### src/rtl/izh_pkg.sv
// Shared types and constants for the Izhikevich scheduler and update datapath.
// Latency: n/a (declarations only).
// Backpressure: n/a.
package izh_pkg;

    localparam int W = 8;
    localparam logic [W-1:0] V_INIT = 8'hBF;  // -65
    localparam logic [W-1:0] U_INIT = 8'hF3;  // -13

    typedef enum logic [1:0] {
        IDLE = 2'd0,
        REQ  = 2'd1,
        DONE = 2'd2
    } state_t;

    typedef struct packed {
        logic [W-1:0] v;
        logic [W-1:0] u;
    } nstate_t;

    function automatic nstate_t init_state();
        nstate_t s;
        s.v = V_INIT;
        s.u = U_INIT;
        return s;
    endfunction

endpackage

### src/rtl/izh_step_scheduler_if.sv
// Request/acknowledge link between the step scheduler and the izh update datapath.
// Latency: a transfer completes on any rising edge where dp_req && dp_ack.
// Backpressure: the datapath stalls the scheduler by holding dp_ack low; operands stay stable.
interface izh_step_scheduler_if #(
    parameter int W = izh_pkg::W
);
    logic         dp_req;
    logic [W-1:0] dp_v;
    logic [W-1:0] dp_u;
    logic [W-1:0] dp_current;
    logic         dp_ack;
    logic [W-1:0] dp_v_next;
    logic [W-1:0] dp_u_next;
    logic         dp_spike;

    modport master (
        output dp_req, dp_v, dp_u, dp_current,
        input  dp_ack, dp_v_next, dp_u_next, dp_spike
    );

    modport slave (
        input  dp_req, dp_v, dp_u, dp_current,
        output dp_ack, dp_v_next, dp_u_next, dp_spike
    );
endinterface

### src/rtl/izh_state_regfile.sv
// Per-neuron {v,u} and input-current storage with serve and monitor read ports.
// Latency: writes land on the clock edge; both reads are combinational.
// Backpressure: none; out-of-range writes are dropped and out-of-range reads return 0.
module izh_state_regfile
    import izh_pkg::*;
#(
    parameter int N_NEURONS = 4,
    parameter int IDX_W     = 4
) (
    input  logic             clk,
    input  logic             reset,
    input  logic             st_we,
    input  logic [IDX_W-1:0] st_addr,
    input  nstate_t          st_dat,
    input  logic             cur_we,
    input  logic [IDX_W-1:0] cur_addr,
    input  logic [W-1:0]     cur_dat,
    input  logic [IDX_W-1:0] srv_addr,
    output nstate_t          srv_state,
    output logic [W-1:0]     srv_current,
    input  logic [IDX_W-1:0] mon_addr,
    output logic [W-1:0]     mon_v
);
    localparam int AW = $clog2(N_NEURONS);
    localparam logic [IDX_W:0] N_EXT = (IDX_W+1)'(N_NEURONS);

    function automatic logic in_range(input logic [IDX_W-1:0] a);
        return {1'b0, a} < N_EXT;
    endfunction

    nstate_t      st_q  [N_NEURONS];
    nstate_t      st_d  [N_NEURONS];
    logic [W-1:0] cur_q [N_NEURONS];
    logic [W-1:0] cur_d [N_NEURONS];

    // Next-state of the storage: at most one state write and one current write per cycle.
    always_comb begin
        st_d  = st_q;
        cur_d = cur_q;
        if (st_we && in_range(st_addr)) begin
            st_d[st_addr[AW-1:0]] = st_dat;
        end
        if (cur_we && in_range(cur_addr)) begin
            cur_d[cur_addr[AW-1:0]] = cur_dat;
        end
    end

    // Storage registers; reset reloads the neuron initial state and zero current.
    always_ff @(posedge clk or posedge reset) begin
        if (reset) begin
            for (int i = 0; i < N_NEURONS; i++) begin
                st_q[i]  <= init_state();
                cur_q[i] <= '0;
            end
        end else begin
            st_q  <= st_d;
            cur_q <= cur_d;
        end
    end

    // Read ports; indices past the last neuron read as zero.
    always_comb begin
        srv_state   = '0;
        srv_current = '0;
        mon_v       = '0;
        if (in_range(srv_addr)) begin
            srv_state   = st_q[srv_addr[AW-1:0]];
            srv_current = cur_q[srv_addr[AW-1:0]];
        end
        if (in_range(mon_addr)) begin
            mon_v = st_q[mon_addr[AW-1:0]].v;
        end
    end

endmodule

### src/rtl/izh_step_scheduler.sv
// Time-multiplexes one izh update datapath over N_NEURONS neurons per tick.
// Latency: with dp_ack tied high a step takes N transfer cycles plus one DONE cycle.
// Backpressure: waits on dp_ack with operands held; ticks arriving while busy are dropped with overrun.
module izh_step_scheduler
    import izh_pkg::*;
#(
    parameter int N_NEURONS = 4,
    parameter int IDX_W     = 4
) (
    input  logic                  clk,
    input  logic                  reset,
    input  logic                  tick,
    input  logic                  cfg_we,
    input  logic [IDX_W-1:0]      cfg_addr,
    input  logic [W-1:0]          cfg_current,
    izh_step_scheduler_if.master  dp,
    input  logic [IDX_W-1:0]      mon_addr,
    output logic [W-1:0]          mon_v,
    output logic                  busy,
    output logic                  step_done,
    output logic [N_NEURONS-1:0]  spike_vec,
    output logic                  overrun
);
    localparam int AW = $clog2(N_NEURONS);
    localparam logic [IDX_W-1:0] LAST_IDX = IDX_W'(N_NEURONS - 1);

    state_t               state_q, state_d;
    logic [IDX_W-1:0]     idx_q, idx_d;
    logic [N_NEURONS-1:0] shadow_q, shadow_d;
    logic [N_NEURONS-1:0] spike_vec_q, spike_vec_d;
    logic [W-1:0]         dp_v_q, dp_v_d;
    logic [W-1:0]         dp_u_q, dp_u_d;
    logic [W-1:0]         dp_cur_q, dp_cur_d;
    logic [W-1:0]         mon_v_q, mon_v_d;

    logic                 xfer;
    logic                 load;
    logic [IDX_W-1:0]     srv_addr;
    nstate_t              srv_state;
    nstate_t              wb_state;
    logic [W-1:0]         srv_current;
    logic [W-1:0]         rf_mon_v;

    assign wb_state = '{v: dp.dp_v_next, u: dp.dp_u_next};

    izh_state_regfile #(
        .N_NEURONS (N_NEURONS),
        .IDX_W     (IDX_W)
    ) u_regfile (
        .clk         (clk),
        .reset       (reset),
        .st_we       (xfer),
        .st_addr     (idx_q),
        .st_dat      (wb_state),
        .cur_we      (cfg_we),
        .cur_addr    (cfg_addr),
        .cur_dat     (cfg_current),
        .srv_addr    (srv_addr),
        .srv_state   (srv_state),
        .srv_current (srv_current),
        .mon_addr    (mon_addr),
        .mon_v       (rf_mon_v)
    );

    // Step sequencer: walks idx through the neurons, one datapath transfer each.
    always_comb begin
        state_d     = state_q;
        idx_d       = idx_q;
        shadow_d    = shadow_q;
        spike_vec_d = spike_vec_q;
        load        = 1'b0;
        xfer        = (state_q == REQ) && dp.dp_ack;
        // Entry being entered next: neuron 0 from IDLE, otherwise the one after idx.
        srv_addr    = (state_q == IDLE) ? '0 : idx_q + IDX_W'(1);
        case (state_q)
            IDLE: begin
                if (tick) begin
                    state_d  = REQ;
                    idx_d    = '0;
                    shadow_d = '0;
                    load     = 1'b1;
                end
            end
            REQ: begin
                if (xfer) begin
                    shadow_d[idx_q[AW-1:0]] = dp.dp_spike;
                    if (idx_q == LAST_IDX) begin
                        state_d = DONE;
                    end else begin
                        idx_d = idx_q + IDX_W'(1);
                        load  = 1'b1;
                    end
                end
            end
            DONE: begin
                state_d     = IDLE;
                spike_vec_d = shadow_q;
            end
            default: state_d = IDLE;
        endcase
    end

    // Operands are captured only when a neuron is entered, so later cfg writes cannot disturb them.
    always_comb begin
        dp_v_d   = load ? srv_state.v : dp_v_q;
        dp_u_d   = load ? srv_state.u : dp_u_q;
        dp_cur_d = load ? srv_current : dp_cur_q;
        mon_v_d  = rf_mon_v;
    end

    // Control and output registers.
    always_ff @(posedge clk or posedge reset) begin
        if (reset) begin
            state_q     <= IDLE;
            idx_q       <= '0;
            shadow_q    <= '0;
            spike_vec_q <= '0;
            dp_v_q      <= '0;
            dp_u_q      <= '0;
            dp_cur_q    <= '0;
            mon_v_q     <= '0;
        end else begin
            state_q     <= state_d;
            idx_q       <= idx_d;
            shadow_q    <= shadow_d;
            spike_vec_q <= spike_vec_d;
            dp_v_q      <= dp_v_d;
            dp_u_q      <= dp_u_d;
            dp_cur_q    <= dp_cur_d;
            mon_v_q     <= mon_v_d;
        end
    end

    assign dp.dp_req     = (state_q == REQ);
    assign dp.dp_v       = dp_v_q;
    assign dp.dp_u       = dp_u_q;
    assign dp.dp_current = dp_cur_q;
    assign busy          = (state_q != IDLE);
    assign step_done     = (state_q == DONE);
    assign overrun       = tick && (state_q != IDLE);
    assign spike_vec     = spike_vec_q;
    assign mon_v         = mon_v_q;

endmodule
### src/flat_wrapper.sv
// flat-port wrapper written by rule: the top's interface ports become plain ports
module izh_step_scheduler_flat import izh_pkg::*;
#(
    parameter int N_NEURONS = 4,
    parameter int IDX_W     = 4
)
  (clk, reset, tick, cfg_we, cfg_addr, cfg_current, mon_addr, mon_v, busy, step_done, spike_vec, overrun, dp_dp_req, dp_dp_v, dp_dp_u, dp_dp_current, dp_dp_ack, dp_dp_v_next, dp_dp_u_next, dp_dp_spike);
  izh_step_scheduler_if dp_i ();
  input  logic clk;
  input  logic reset;
  input  logic tick;
  input  logic cfg_we;
  input  logic [IDX_W-1:0] cfg_addr;
  input  logic [W-1:0] cfg_current;
  input  logic [IDX_W-1:0] mon_addr;
  output logic [W-1:0] mon_v;
  output logic busy;
  output logic step_done;
  output logic [N_NEURONS-1:0] spike_vec;
  output logic overrun;
  output wire logic [$bits(dp_i.dp_req)-1:0] dp_dp_req;
  output wire logic [$bits(dp_i.dp_v)-1:0] dp_dp_v;
  output wire logic [$bits(dp_i.dp_u)-1:0] dp_dp_u;
  output wire logic [$bits(dp_i.dp_current)-1:0] dp_dp_current;
  input wire logic [$bits(dp_i.dp_ack)-1:0] dp_dp_ack;
  input wire logic [$bits(dp_i.dp_v_next)-1:0] dp_dp_v_next;
  input wire logic [$bits(dp_i.dp_u_next)-1:0] dp_dp_u_next;
  input wire logic [$bits(dp_i.dp_spike)-1:0] dp_dp_spike;
  assign dp_dp_req = dp_i.dp_req;
  assign dp_dp_v = dp_i.dp_v;
  assign dp_dp_u = dp_i.dp_u;
  assign dp_dp_current = dp_i.dp_current;
  assign dp_i.dp_ack = dp_dp_ack;
  assign dp_i.dp_v_next = dp_dp_v_next;
  assign dp_i.dp_u_next = dp_dp_u_next;
  assign dp_i.dp_spike = dp_dp_spike;
  izh_step_scheduler #(.N_NEURONS(N_NEURONS), .IDX_W(IDX_W)) u_core (.clk(clk), .reset(reset), .tick(tick), .cfg_we(cfg_we), .cfg_addr(cfg_addr), .cfg_current(cfg_current), .dp(dp_i), .mon_addr(mon_addr), .mon_v(mon_v), .busy(busy), .step_done(step_done), .spike_vec(spike_vec), .overrun(overrun));
endmodule
### config.mk
export PLATFORM = asap7
export DESIGN_NAME = izh_step_scheduler_flat
export DESIGN_NICKNAME = d
export VERILOG_FILES = /design/src/rtl/izh_pkg.sv /design/src/rtl/izh_step_scheduler_if.sv /design/src/rtl/izh_state_regfile.sv /design/src/rtl/izh_step_scheduler.sv /design/src/flat_wrapper.sv
export SDC_FILE = /design/constraint.sdc
export NUM_CORES = 1
export LEC_CHECK = 0
export BUFFER_PORTS_ARGS = -buffer_cell BUFx2_ASAP7_75t_R
export CAP_MARGIN = 20
export CELL_PAD_IN_SITES_DETAIL_PLACEMENT = 0
export CELL_PAD_IN_SITES_GLOBAL_PLACEMENT = 2
export CORE_MARGIN = 1
export CORE_UTILIZATION = 37
export CORNER = TC
export CTS_CLUSTER_DIAMETER = 10
export CTS_CLUSTER_SIZE = 16
export DETAILED_ROUTE_END_ITERATION = 12
export GPL_TIMING_DRIVEN = 0
export HOLD_SLACK_MARGIN = 6.0
export PLACE_DENSITY_LB_ADDON = 0.15
export SYNTH_ARGS = -nofsm -noshare
export SYNTH_HDL_FRONTEND = slang
export SYNTH_SLANG_ARGS = --single-unit
### constraint.sdc
# times in ps, capacitances in fF
create_clock -name clk -period 680 [get_ports clk]
set_input_delay 136 -clock clk [delete_from_list [all_inputs] [get_ports clk]]
set_output_delay 136 -clock clk [all_outputs]
set_load 3 [all_outputs]
==> results of run 1 <==
[state kept, by name (all words and copies together) (netlist names)]
register                cells
u_core.mon_v                8
u_core.dp.dp_current        8
u_core.shadow_q             4
u_core.idx_q                4
u_core.dp.dp_u              8
u_core.spike_vec            4
u_core.u_regfile.cur_q     32
u_core.state_q              2
u_core.dp.dp_v              8
u_core.u_regfile.st_q      64
[kinds of logic (layout without fill, tap and decap cells)]
group                     Yosys count  in the layout  synth area share (%)
other                               1            142                0.0414
DFF                               142            142                  50.9
xor gates and xnor gates            2              2                 0.317
buffers and inverters             124            234                  7.12
AOI/OAI and AO/OA                 241            241                  25.1
and+or+nand+nor                   197            197                  16.5
[final timing paths]
kind / slack, ps / to / cells past startpoint / start
hold reg to reg: 56 / u_core.dp.dp_v[5] / 1 / u_core.dp.dp_v[5]
min in group asynchronous: 58 / u_core.dp.dp_v[7] / 2 / reset
setup reg to reg: 364 / u_core.dp.dp_u[2] / 7 / u_core.state_q[0]
hold / removal: 56 / u_core.dp.dp_v[5] / 1 / u_core.dp.dp_v[5]
max in group asynchronous: 438 / u_core.u_regfile.st_q[49] / 4 / reset
setup / recovery: 233 / overrun / 4 / u_core.state_q[0]
[synthesized netlist by cell type]
cell type and number:
AND4x1 1, AO22x1 1, TIEHIx1 1, NAND2x2 2, AND2x2 30, INVx1 69, AO21x1 35, OR2x2 3
AOI21x1 3, OA211x2 17, AO32x1 6, AND3x1 25, NAND2x1 116, BUFx2 35, BUFx6f 4, DFFASRHQNx1 142
XOR2x1 1, AO221x1 23, NOR2x1 4, OA21x2 132, BUFx4f 1, XNOR2x2 1, OR4x2 1, INVx2 2
OR3x1 15, OAI22x1 24, BUFx3 13
[critical path: stages, from the launching register on]
cell and delay, ps:
DFFASRHQNx1 85, NAND2x2 39, BUFx2 47, AND2x2 29, BUFx2 22
[placed cells by master (no fill, tap or decap), drive strengths merged, types with 3 or more instances in the layout]
cell	netlist	layout
BUF	53	152
DFFASRHQN	142	142
TIEHI	1	142
OA21	132	132
NAND2	118	118
INV	71	81
AO21	35	35
AND2	30	30
AND3	25	25
OAI22	24	24
AO221	23	23
OA211	17	17
OR3	15	15
AO32	6	6
NOR2	4	4
OR2	3	3
AOI21	3	3
[metrics by stage]
stage | hold WS, ps | total power, W | worst slack, ps | utilization, % | cell area, sq um
floorplan | 55.0 | 0.00105 | 229 | - | 112
detailed placement | 56.9 | 0.00118 | 318 | 43.3 | 122
global route | 53.3 | 0.00145 | 219 | 45.0 | 127
CTS | 56.7 | 0.00141 | 229 | 45.0 | 127
finish | 56.0 | 0.00140 | 233 | 45.0 | 127
global placement | 56.8 | 0.00118 | 107 | 42.9 | 121
[where the power goes]
| part | total, W | internal, W | leakage (nW) | switching, W |
|---|---|---|---|---|
| registers | 0.000457 | 0.000383 | 26.1 | 0.0000738 |
| logic | 0.000712 | 0.000356 | 52.8 | 0.000357 |
| clock network | 0.000226 | 0.000120 | 6.72 | 0.000105 |
| total | 0.00139 | 0.000859 | 85.6 | 0.000536 |
[final cells by class]
class | instances | area (sq um) | area share (%)
multi-input combinational | 440 | 44.3 | 34.9
sequential | 142 | 53.8 | 42.4
clock inverter | 11 | 1.24 | 0.976
buffer | 53 | 4.39 | 3.46
clock buffer | 20 | 3.72 | 2.93
tap | 124 | 3.62 | 2.85
inverter | 71 | 3.19 | 2.51
timing repair buffer | 79 | 6.49 | 5.11
tie | 142 | 6.21 | 4.89
[metal layers]
metal / part of all wire, % / up-vias
M4: 7.4 / 49
M6: 0 / 0
M2: 43 / 4245
M5: 1.9 / 0
M7: 0 / -
M1: - / 2725
M3: 48 / 378
==> impl_metrics.env, run 1 <==
export IMPL_period_share_pct=65.7
export IMPL_initial_utilization_pct=37.5
export IMPL_pwr_density_cell_nw_per_um2=11000
export IMPL_gr_total_overflow=0
export IMPL_cts_root_buf="BUFx4"
export IMPL_vias_per_cell=6.84
export IMPL_num_vias=7397
export IMPL_setup_viol=0
export IMPL_postCtsSetupRepairBufs=0
export IMPL_ys_types=27
export IMPL_hold_viol=0
export IMPL_yosys_top_cells_area="DFFASRHQNx1, OA21x2, NAND2x1"
export IMPL_place_congestion=0.556
export IMPL_final_cells=1082
export IMPL_die_x_um=18.9
export IMPL_wl_per_cell_um=2.27
export IMPL_grtUsagem4_pct=2.40
export IMPL_grt_use_m3_pct=16.7
export IMPL_ctsResizeCount=0
export IMPL_fmax_ghz=2.24
export IMPL_m2_usage_pct=20.9
export IMPL_die_y_um=18.9
export IMPL_maxCapViolCount=0
export IMPL_dp_cells=1051
export IMPL_p_leak_nw=85.6
export IMPL_ioPinCount=78
export IMPL_htree_levels=4
export IMPL_yosys_register_bits=142
export IMPL_wirelength_um=2460
export IMPL_relSlewSlack_pct=65.5
export IMPL_drt_iter0_markers=109
export IMPL_netlist_instances=707
export IMPL_drive_gt1_share_pct=36.7
export IMPL_postCtsHoldBufs=0
export IMPL_avgSynthCellArea_sq_um=0.149
export IMPL_outcome="finished, final reports clean"
export IMPL_dr_wl_m3_um=1170
export IMPL_cts_tree="done"
export IMPL_wl_m4_um=181
export IMPL_tns_ps=0
export IMPL_cp_arrival_ps=311
export IMPL_coreArea_sq_um=282
export IMPL_ant_nets=0
export IMPL_cts_buffers=17
export IMPL_worstPathMaxFanout=10
export IMPL_slew_violations=0
export IMPL_yosys_area_top_type_share_pct=50.9
export IMPL_port_buffers=77
export IMPL_antenna_cells=0
export IMPL_worstSetupPathType="flip-flop to primary output"
export IMPL_grt_pass1_vias=6604
export IMPL_first_pass_iters=2
export IMPL_rows=62
export IMPL_insertion_delay_ps=85
export IMPL_cts_reportedPaths_clkPinSlew_ps=19
export IMPL_timing_final_crit_period_ps=447
export IMPL_grt_pass1_wl_um=3790
export IMPL_syn_area_sq_um=106
export IMPL_grt_max_degree=59
export IMPL_drt_m2_wl_um=1060
export IMPL_nets=984
export IMPL_dpl_hpwl_um=1700
export IMPL_drc=0
export IMPL_worst_pin_slew_ps=110
export IMPL_clk_path_buf_depth=2
export IMPL_cts_sinks=142
export IMPL_clock_skew_ps=5.30
export IMPL_yosysWarnings=1
export IMPL_dieArea_sq_um=357
export IMPL_grt_busiest_layer="M2"
export IMPL_fillers=1519
export IMPL_crit_path_end_kind="primary output"
export IMPL_min_path_type="flip-flop to flip-flop"
export IMPL_areaGrowthSynthToFinish_pct=20.1
export IMPL_crit_required_ps=544
export IMPL_startpoint_type="flip-flop"
export IMPL_grt_setup_unrepaired="false"
export IMPL_synth_seq_area_share_pct=50.9
export IMPL_synth_top_area_cell="DFFASRHQNx1"
export IMPL_track_usage_pct=8.56
export IMPL_ir_worst_vdd_uv=3020
(Power assumes the default switching activity.)
==> run 2: changes to the inputs <==
--- a/config.mk
+++ b/config.mk
@@ -5,12 +5,13 @@
 export SDC_FILE = /design/constraint.sdc
 export NUM_CORES = 1
 export LEC_CHECK = 0
+export ABC_AREA = 1
 export BUFFER_PORTS_ARGS = -buffer_cell BUFx2_ASAP7_75t_R
 export CAP_MARGIN = 20
 export CELL_PAD_IN_SITES_DETAIL_PLACEMENT = 0
 export CELL_PAD_IN_SITES_GLOBAL_PLACEMENT = 2
 export CORE_MARGIN = 1
-export CORE_UTILIZATION = 37
+export CORE_UTILIZATION = 36
 export CORNER = TC
 export CTS_CLUSTER_DIAMETER = 10
 export CTS_CLUSTER_SIZE = 16
==> constraint.sdc (replaced) <==
# times in ps, capacitances in fF
create_clock -name clk -period 400 [get_ports clk]
set_input_delay 80 -clock clk [delete_from_list [all_inputs] [get_ports clk]]
set_output_delay 80 -clock clk [all_outputs]
set_load 3 [all_outputs]
==> run 2 against run 1 <==
  * Flip-flop and latch count stayed put
  * Synthesized cell count is 19% higher
  * Sequential power is 65% higher
  * Sequential share of layout area is 2.5 points lower
  * Critical path type unchanged
  * Critical endpoint is now busy
  * Largest power group unchanged
==> impl_metrics.env, run 2 <==
export IMPL_grt_pass1_vias=7182
export IMPL_outcome="finished, final reports clean"
export IMPL_synthArstFlopShare_pct=100
export IMPL_netlist_instances=838
export IMPL_rrSetupSlack_ps=74
export IMPL_synth_seq_area_share_pct=47.5
export IMPL_die_x_um=19.7
export IMPL_worstPathMaxFanout=10
export IMPL_first_pass_iters=4
export IMPL_p_leak_nw=84.7
export IMPL_setup_viol=0
export IMPL_pwr_share_clk_pct=15.7
export IMPL_synth_common_cells="AO21x1, DFFASRHQNx1, NOR2x1"
export IMPL_cts_tree="done"
export IMPL_clock_skew_ps=5.88
export IMPL_num_vias=7903
export IMPL_grt_pass1_wl_um=4100
export IMPL_design_area_sq_um=135
export IMPL_ir_worst_vdd_uv=4200
export IMPL_avgSynthCellArea_sq_um=0.135
export IMPL_areaGrowthSynthToFinish_pct=19.1
export IMPL_cp_startpoint="u_core.state_q[1]"
export IMPL_fmax_ghz=2.69
export IMPL_dpl_cell_area_sq_um=130
export IMPL_timing_rr_end="u_core.u_regfile.st_q[47]"
export IMPL_yosysWarnings=1
export IMPL_yosys_register_bits=142
export IMPL_maxCapViolCount=0
export IMPL_crit_path_end_kind="primary output"
export IMPL_dieArea_sq_um=390
export IMPL_rr_worst_depth=6
export IMPL_intPower_w=0.00136
export IMPL_yosys_top_cells_area="DFFASRHQNx1, AO21x1, NOR2x1"
export IMPL_period_share_pct=93.0
export IMPL_cts_buffers=17
export IMPL_htree_levels=4
export IMPL_dp_cells=1186
export IMPL_timing_final_crit_period_ps=372
export IMPL_drive_gt1_share_pct=19.2
export IMPL_cts_sinks=142
export IMPL_vias_per_cell=6.48
export IMPL_seqPwrFrac_pct=30.4
export IMPL_ioPinCount=78
export IMPL_gr_total_overflow=0
export IMPL_place_congestion=0.542
export IMPL_postCtsHoldBufs=0
export IMPL_ant_nets=0
export IMPL_die_y_um=19.7
export IMPL_wl_per_cell_um=2.25
export IMPL_startpoint_type="flip-flop"
export IMPL_cp_arrival_ps=292
export IMPL_largest_reg_flops=64
export IMPL_nets=1114
export IMPL_port_buffers=75
export IMPL_drt_iter0_markers=132
export IMPL_r2r_start="u_core.idx_q[1]"
export IMPL_regMostFlops="u_core.u_regfile.st_q"
export IMPL_crit_required_ps=320
export IMPL_layout_common_cells="AO21x1, DFFASRHQNx1, TIEHIx1, NOR2x1, BUFx2"
export IMPL_synth_top_area_cell="DFFASRHQNx1"
export IMPL_synth_most_common_cell="AO21x1"
export IMPL_initial_utilization_pct=36.5
export IMPL_comb_power_share_pct=53.9
export IMPL_drt_m2_wl_um=1170
export IMPL_grt_max_degree=56
export IMPL_coreArea_sq_um=311
export IMPL_postCtsSetupRepairBufs=0
export IMPL_hold_viol=0
export IMPL_cts_root_buf="BUFx4"
export IMPL_insertion_delay_ps=86
export IMPL_reg_top3="u_core.u_regfile.st_q: 64 flops, u_core.u_regfile.cur_q: 32 flops"
export IMPL_worstSetupPathType="flip-flop to primary output"
export IMPL_yosys_area_top_type_share_pct=47.5
export IMPL_ys_types=27
export IMPL_fin_util_pct=43.4
export IMPL_pwr_density_cell_nw_per_um2=18400
export IMPL_cts_reportedPaths_clkPinSlew_ps=21
export IMPL_ctsResizeCount=0
export IMPL_clk_path_buf_depth=2
export IMPL_min_path_type="input pin to flip-flop"
export IMPL_synth_top_flop_cell="DFFASRHQNx1"
export IMPL_wirelength_um=2750
export IMPL_final_common_cell="AO21x1"
export IMPL_syn_area_sq_um=113
export IMPL_crit_path_end="busy"
export IMPL_worst_pin_slew_ps=149
export IMPL_slew_violations=0
export IMPL_track_usage_pct=8.75
export IMPL_final_cells=1219
export IMPL_grt_setup_unrepaired="false"
export IMPL_dpl_hpwl_um=1880
export IMPL_dr_wl_m3_um=1340
export IMPL_wl_m4_um=188
export IMPL_tns_ps=0
export IMPL_rows=65
export IMPL_relSlewSlack_pct=53.4
export IMPL_drc=0
export IMPL_switching_share_pct=45.0
export IMPL_p_switching_w=0.00112
export IMPL_antenna_cells=0
==> run 2: worst min path at each step <==
| stage | cells after the start | end | slack (ps) | from |
|---|---|---|---|---|
| 2_1_floorplan | 1 | u_core.shadow_q[0] | 56 | u_core.shadow_q[0] |
| 3_3_place_gp | 1 | u_core.shadow_q[2] | 58 | u_core.shadow_q[2] |
| 3_5_place_dp | 1 | u_core.shadow_q[2] | 58 | u_core.shadow_q[2] |
| 4_1_cts | 2 | u_core.spike_vec[2] | 13 | reset |
| 5_1_grt | 2 | u_core.u_regfile.st_q[5] | 12 | dp_dp_u_next[5] |
| 6_report | 2 | u_core.u_regfile.st_q[5] | 16 | dp_dp_u_next[5] |
==> run 2: final cells by class <==
| type | count | area (sq um) |
|---|---|---|
| buffer | 50 | 4.13 |
| clock buffer | 18 | 3.44 |
| clock inverter | 14 | 1.76 |
| fill | 1748 | 176 |
| inverter | 111 | 5.03 |
| multi-input combinational | 534 | 50.3 |
| sequential | 142 | 53.8 |
| tap | 130 | 3.79 |
| tie | 142 | 6.21 |
| timing repair buffer | 78 | 6.42 |
==> run 2: stage by stage <==
step	setup WS, ps	total power, W	hold slack (ps)
after floorplan	4.74	0.00187	56.3
after global placement	-129	0.00210	58.1
after detailed placement	76.0	0.00211	58.3
after CTS	25.3	0.00250	12.8
after global routing	15.8	0.00258	12.5
final	28.0	0.00248	15.9
==> run 2: cells by family (layout without fill, tap and decap cells) <==
| group | Yosys count | in the layout | share of synthesized area, % |
|---|---|---|---|
| AOI/OAI and AO/OA | 270 | 270 | 23.4 |
| xor gates and xnor gates | 2 | 2 | 0.283 |
| buffers and inverters | 161 | 271 | 8.03 |
| DFF | 142 | 142 | 47.5 |
| other | 1 | 142 | 0.0386 |
| and+or+nand+nor | 262 | 262 | 20.7 |
==> run 2: routing by layer <==
metal	vias to the layer above	GRT usage (%)	part of all wire (%)
M7	-	0	0
M6	0	0	0
M5	0	1.81	1.9
M4	46	1.98	6.8
M3	356	17.7	49
M2	4499	21.1	42
M1	3002	-	-
==> run 2: power by group through the flow <==
stage | clock network, W | registers (W) | logic [W]
2_1_floorplan | 0 | 0.000750 | 0.00112
3_3_place_gp | 0 | 0.000766 | 0.00134
3_5_place_dp | 0 | 0.000763 | 0.00134
4_1_cts | 0.000395 | 0.000754 | 0.00135
5_1_grt | 0.000407 | 0.000763 | 0.00141
6_report | 0.000389 | 0.000754 | 0.00133
==> run 2: critical path, cell delays in order, from the launching register on <==
cell and delay, ps:
DFFASRHQNx1 86, NAND2x2 40, BUFx2 45, BUFx2 33
==> run 3: changes to the inputs <==
--- a/config.mk
+++ b/config.mk
@@ -18,6 +18,7 @@
 export DETAILED_ROUTE_END_ITERATION = 12
 export GPL_TIMING_DRIVEN = 0
 export HOLD_SLACK_MARGIN = 6.0
+export MAX_ROUTING_LAYER = M5
 export PLACE_DENSITY_LB_ADDON = 0.15
 export SYNTH_ARGS = -nofsm -noshare
 export SYNTH_HDL_FRONTEND = slang
==> run 3 against run 2 <==
  * Non-clock buffer count is the same
  * Via count grew 0.22%
  * Combinational power is essentially flat
  * Clock-buffer cell count is the same
  * Worst setup slack gained 2.1 ps
  * Cell count is the same
  * Critical endpoint unchanged
==> impl_metrics.env, run 3 (synthesis results as in run 2) <==
export IMPL_areaGrowthSynthToFinish_pct=19.1
export IMPL_num_vias=7920
export IMPL_die_y_um=19.7
export IMPL_gr_total_overflow=0
export IMPL_drive_gt1_share_pct=19.2
export IMPL_period_share_pct=92.5
export IMPL_path_common_cell="BUFx2"
export IMPL_wirelength_um=2750
export IMPL_dpl_cell_area_sq_um=130
export IMPL_first_pass_iters=3
export IMPL_worstPathMaxFanout=10
export IMPL_hold_viol=0
export IMPL_ctsResizeCount=0
export IMPL_grt_pass1_wl_um=4100
export IMPL_insertion_delay_ps=86
export IMPL_antenna_cells=0
export IMPL_crit_chain="NAND2x2, BUFx2, BUFx2"
export IMPL_p_switching_w=0.00112
export IMPL_wl_per_cell_um=2.25
export IMPL_cts_sinks=142
export IMPL_grt_pass1_vias=7176
export IMPL_p_leak_nw=84.7
export IMPL_outcome="finished, final reports clean"
export IMPL_layout_common_cells="AO21x1, DFFASRHQNx1, TIEHIx1, NOR2x1, BUFx2"
export IMPL_pwr_density_cell_nw_per_um2=18400
export IMPL_totalPowerFinal_w=0.00248
export IMPL_maxCapViolCount=0
export IMPL_slew_violations=0
export IMPL_startpoint_type="flip-flop"
export IMPL_timing_final_crit_period_ps=370
export IMPL_rows=65
export IMPL_cts_buffers=17
export IMPL_port_buffers=75
export IMPL_relSlewSlack_pct=53.0
export IMPL_grt_max_degree=56
export IMPL_drc=0
export IMPL_regMostFlops="u_core.u_regfile.st_q"
export IMPL_reg_top3="u_core.u_regfile.st_q: 64 flops, u_core.u_regfile.cur_q: 32 flops"
export IMPL_comb_power_share_pct=53.9
export IMPL_intPower_w=0.00136
export IMPL_clock_skew_ps=5.28
export IMPL_critPathSlowestCell="DFFASRHQNx1"
export IMPL_path_delay_family="flip-flops"
export IMPL_cts_root_buf="BUFx4"
export IMPL_die_x_um=19.7
export IMPL_switching_share_pct=45.0
export IMPL_setup_viol=0
export IMPL_initial_utilization_pct=36.5
export IMPL_final_common_cell="AO21x1"
export IMPL_max_stage_delay_ps=86
export IMPL_pwr_share_clk_pct=15.7
export IMPL_design_area_sq_um=135
export IMPL_crit_required_ps=320
export IMPL_nets=1114
export IMPL_largest_reg_flops=64
export IMPL_dieArea_sq_um=390
export IMPL_path_buf_inv=2
export IMPL_seqPwrFrac_pct=30.4
export IMPL_cp_arrival_ps=290
export IMPL_track_usage_pct=11.4
export IMPL_min_path_type="input pin to flip-flop"
export IMPL_clk_path_buf_depth=2
export IMPL_place_congestion=0.597
export IMPL_dpl_hpwl_um=1880
export IMPL_vias_per_cell=6.50
export IMPL_fillers=1748
export IMPL_htree_levels=4
export IMPL_grt_setup_unrepaired="false"
export IMPL_ir_worst_vdd_uv=4200
export IMPL_crit_path_end_kind="primary output"
export IMPL_cts_tree="done"
export IMPL_drt_iter0_markers=149
export IMPL_fmax_ghz=2.70
export IMPL_ioPinCount=78
export IMPL_worstSetupPathType="flip-flop to primary output"
export IMPL_worst_pin_slew_ps=150
export IMPL_cts_reportedPaths_clkPinSlew_ps=20
export IMPL_coreArea_sq_um=311
export IMPL_ant_nets=0
==> run 3: cell counts in the layout (fill, tap and decap cells not counted) <==
Identical to the previous run, type by type.
==> run 3: layout make-up <==
cell class	count	area, sq um	share of cell area [%]
repair buffers	78	6.42	4.75
clock inverters	14	1.76	1.31
flip-flops and latches	142	53.8	39.9
inverters	111	5.03	3.73
multi-input cells	534	50.3	37.3
well taps	130	3.79	2.81
tie cells	142	6.21	4.60
plain buffers	50	4.13	3.06
clock buffers	18	3.44	2.55
==> run 3: final timing paths <==
| kind | end | slack, ps | cells past startpoint | startpoint |
|---|---|---|---|---|
| setup / recovery | busy | 30 | 3 | u_core.state_q[1] |
| hold / removal | u_core.u_regfile.st_q[5] | 17 | 2 | dp_dp_u_next[5] |
| setup reg to reg | u_core.u_regfile.st_q[47] | 74 | 6 | u_core.idx_q[1] |
| hold reg to reg | u_core.shadow_q[2] | 57 | 1 | u_core.shadow_q[2] |
| max in group asynchronous | u_core.u_regfile.st_q[36] | 180 | 5 | reset |
| min in group asynchronous | u_core.spike_vec[2] | 28 | 3 | reset |
==> run 3: power groups by stage <==
stage                     Clock (W)  Combinational (W)  Sequential (W)
after floorplan                   0            0.00112        0.000750
after global placement            0            0.00134        0.000766
after detailed placement          0            0.00134        0.000763
after CTS                  0.000395            0.00135        0.000754
after global routing       0.000407            0.00141        0.000763
final                      0.000389            0.00133        0.000753
==> run 3: what timing repair did <==
action,4_1_cts,5_1_grt
endpoints found under the setup margin,0,0
hold buffers,0,1
hold endpoints to repair,0,2
setup buffers,0,0
==> run 3: metal layers <==
layer / part of all wire [%] / GRT usage, % / up-vias / routed length (um)
M1: - / - / 3002 / -
M2: 43 / 21.0 / 4499 / 1180
M3: 49 / 17.8 / 369 / 1340
M4: 6.7 / 2.05 / 50 / 183
M5: 1.7 / 1.74 / 0 / 48
M6: 0 / - / 0 / 0
M7: 0 / - / - / 0
==> run 3: per-stage QoR <==
stage | instances | TNS (ps) | util (%) | hold slack, ps | worst slack, ps
floorplan | 979 | 0 | - | 56.3 | 4.74
global placement | 1184 | -6039 | 41.4 | 58.1 | -130
detailed placement | 1186 | 0 | 41.7 | 58.3 | 75.9
CTS | 1218 | 0 | 43.4 | 12.8 | 25.2
global route | 1219 | 0 | 43.4 | 13.0 | 15.8
finish | 1219 | 0 | 43.4 | 16.8 | 30.2
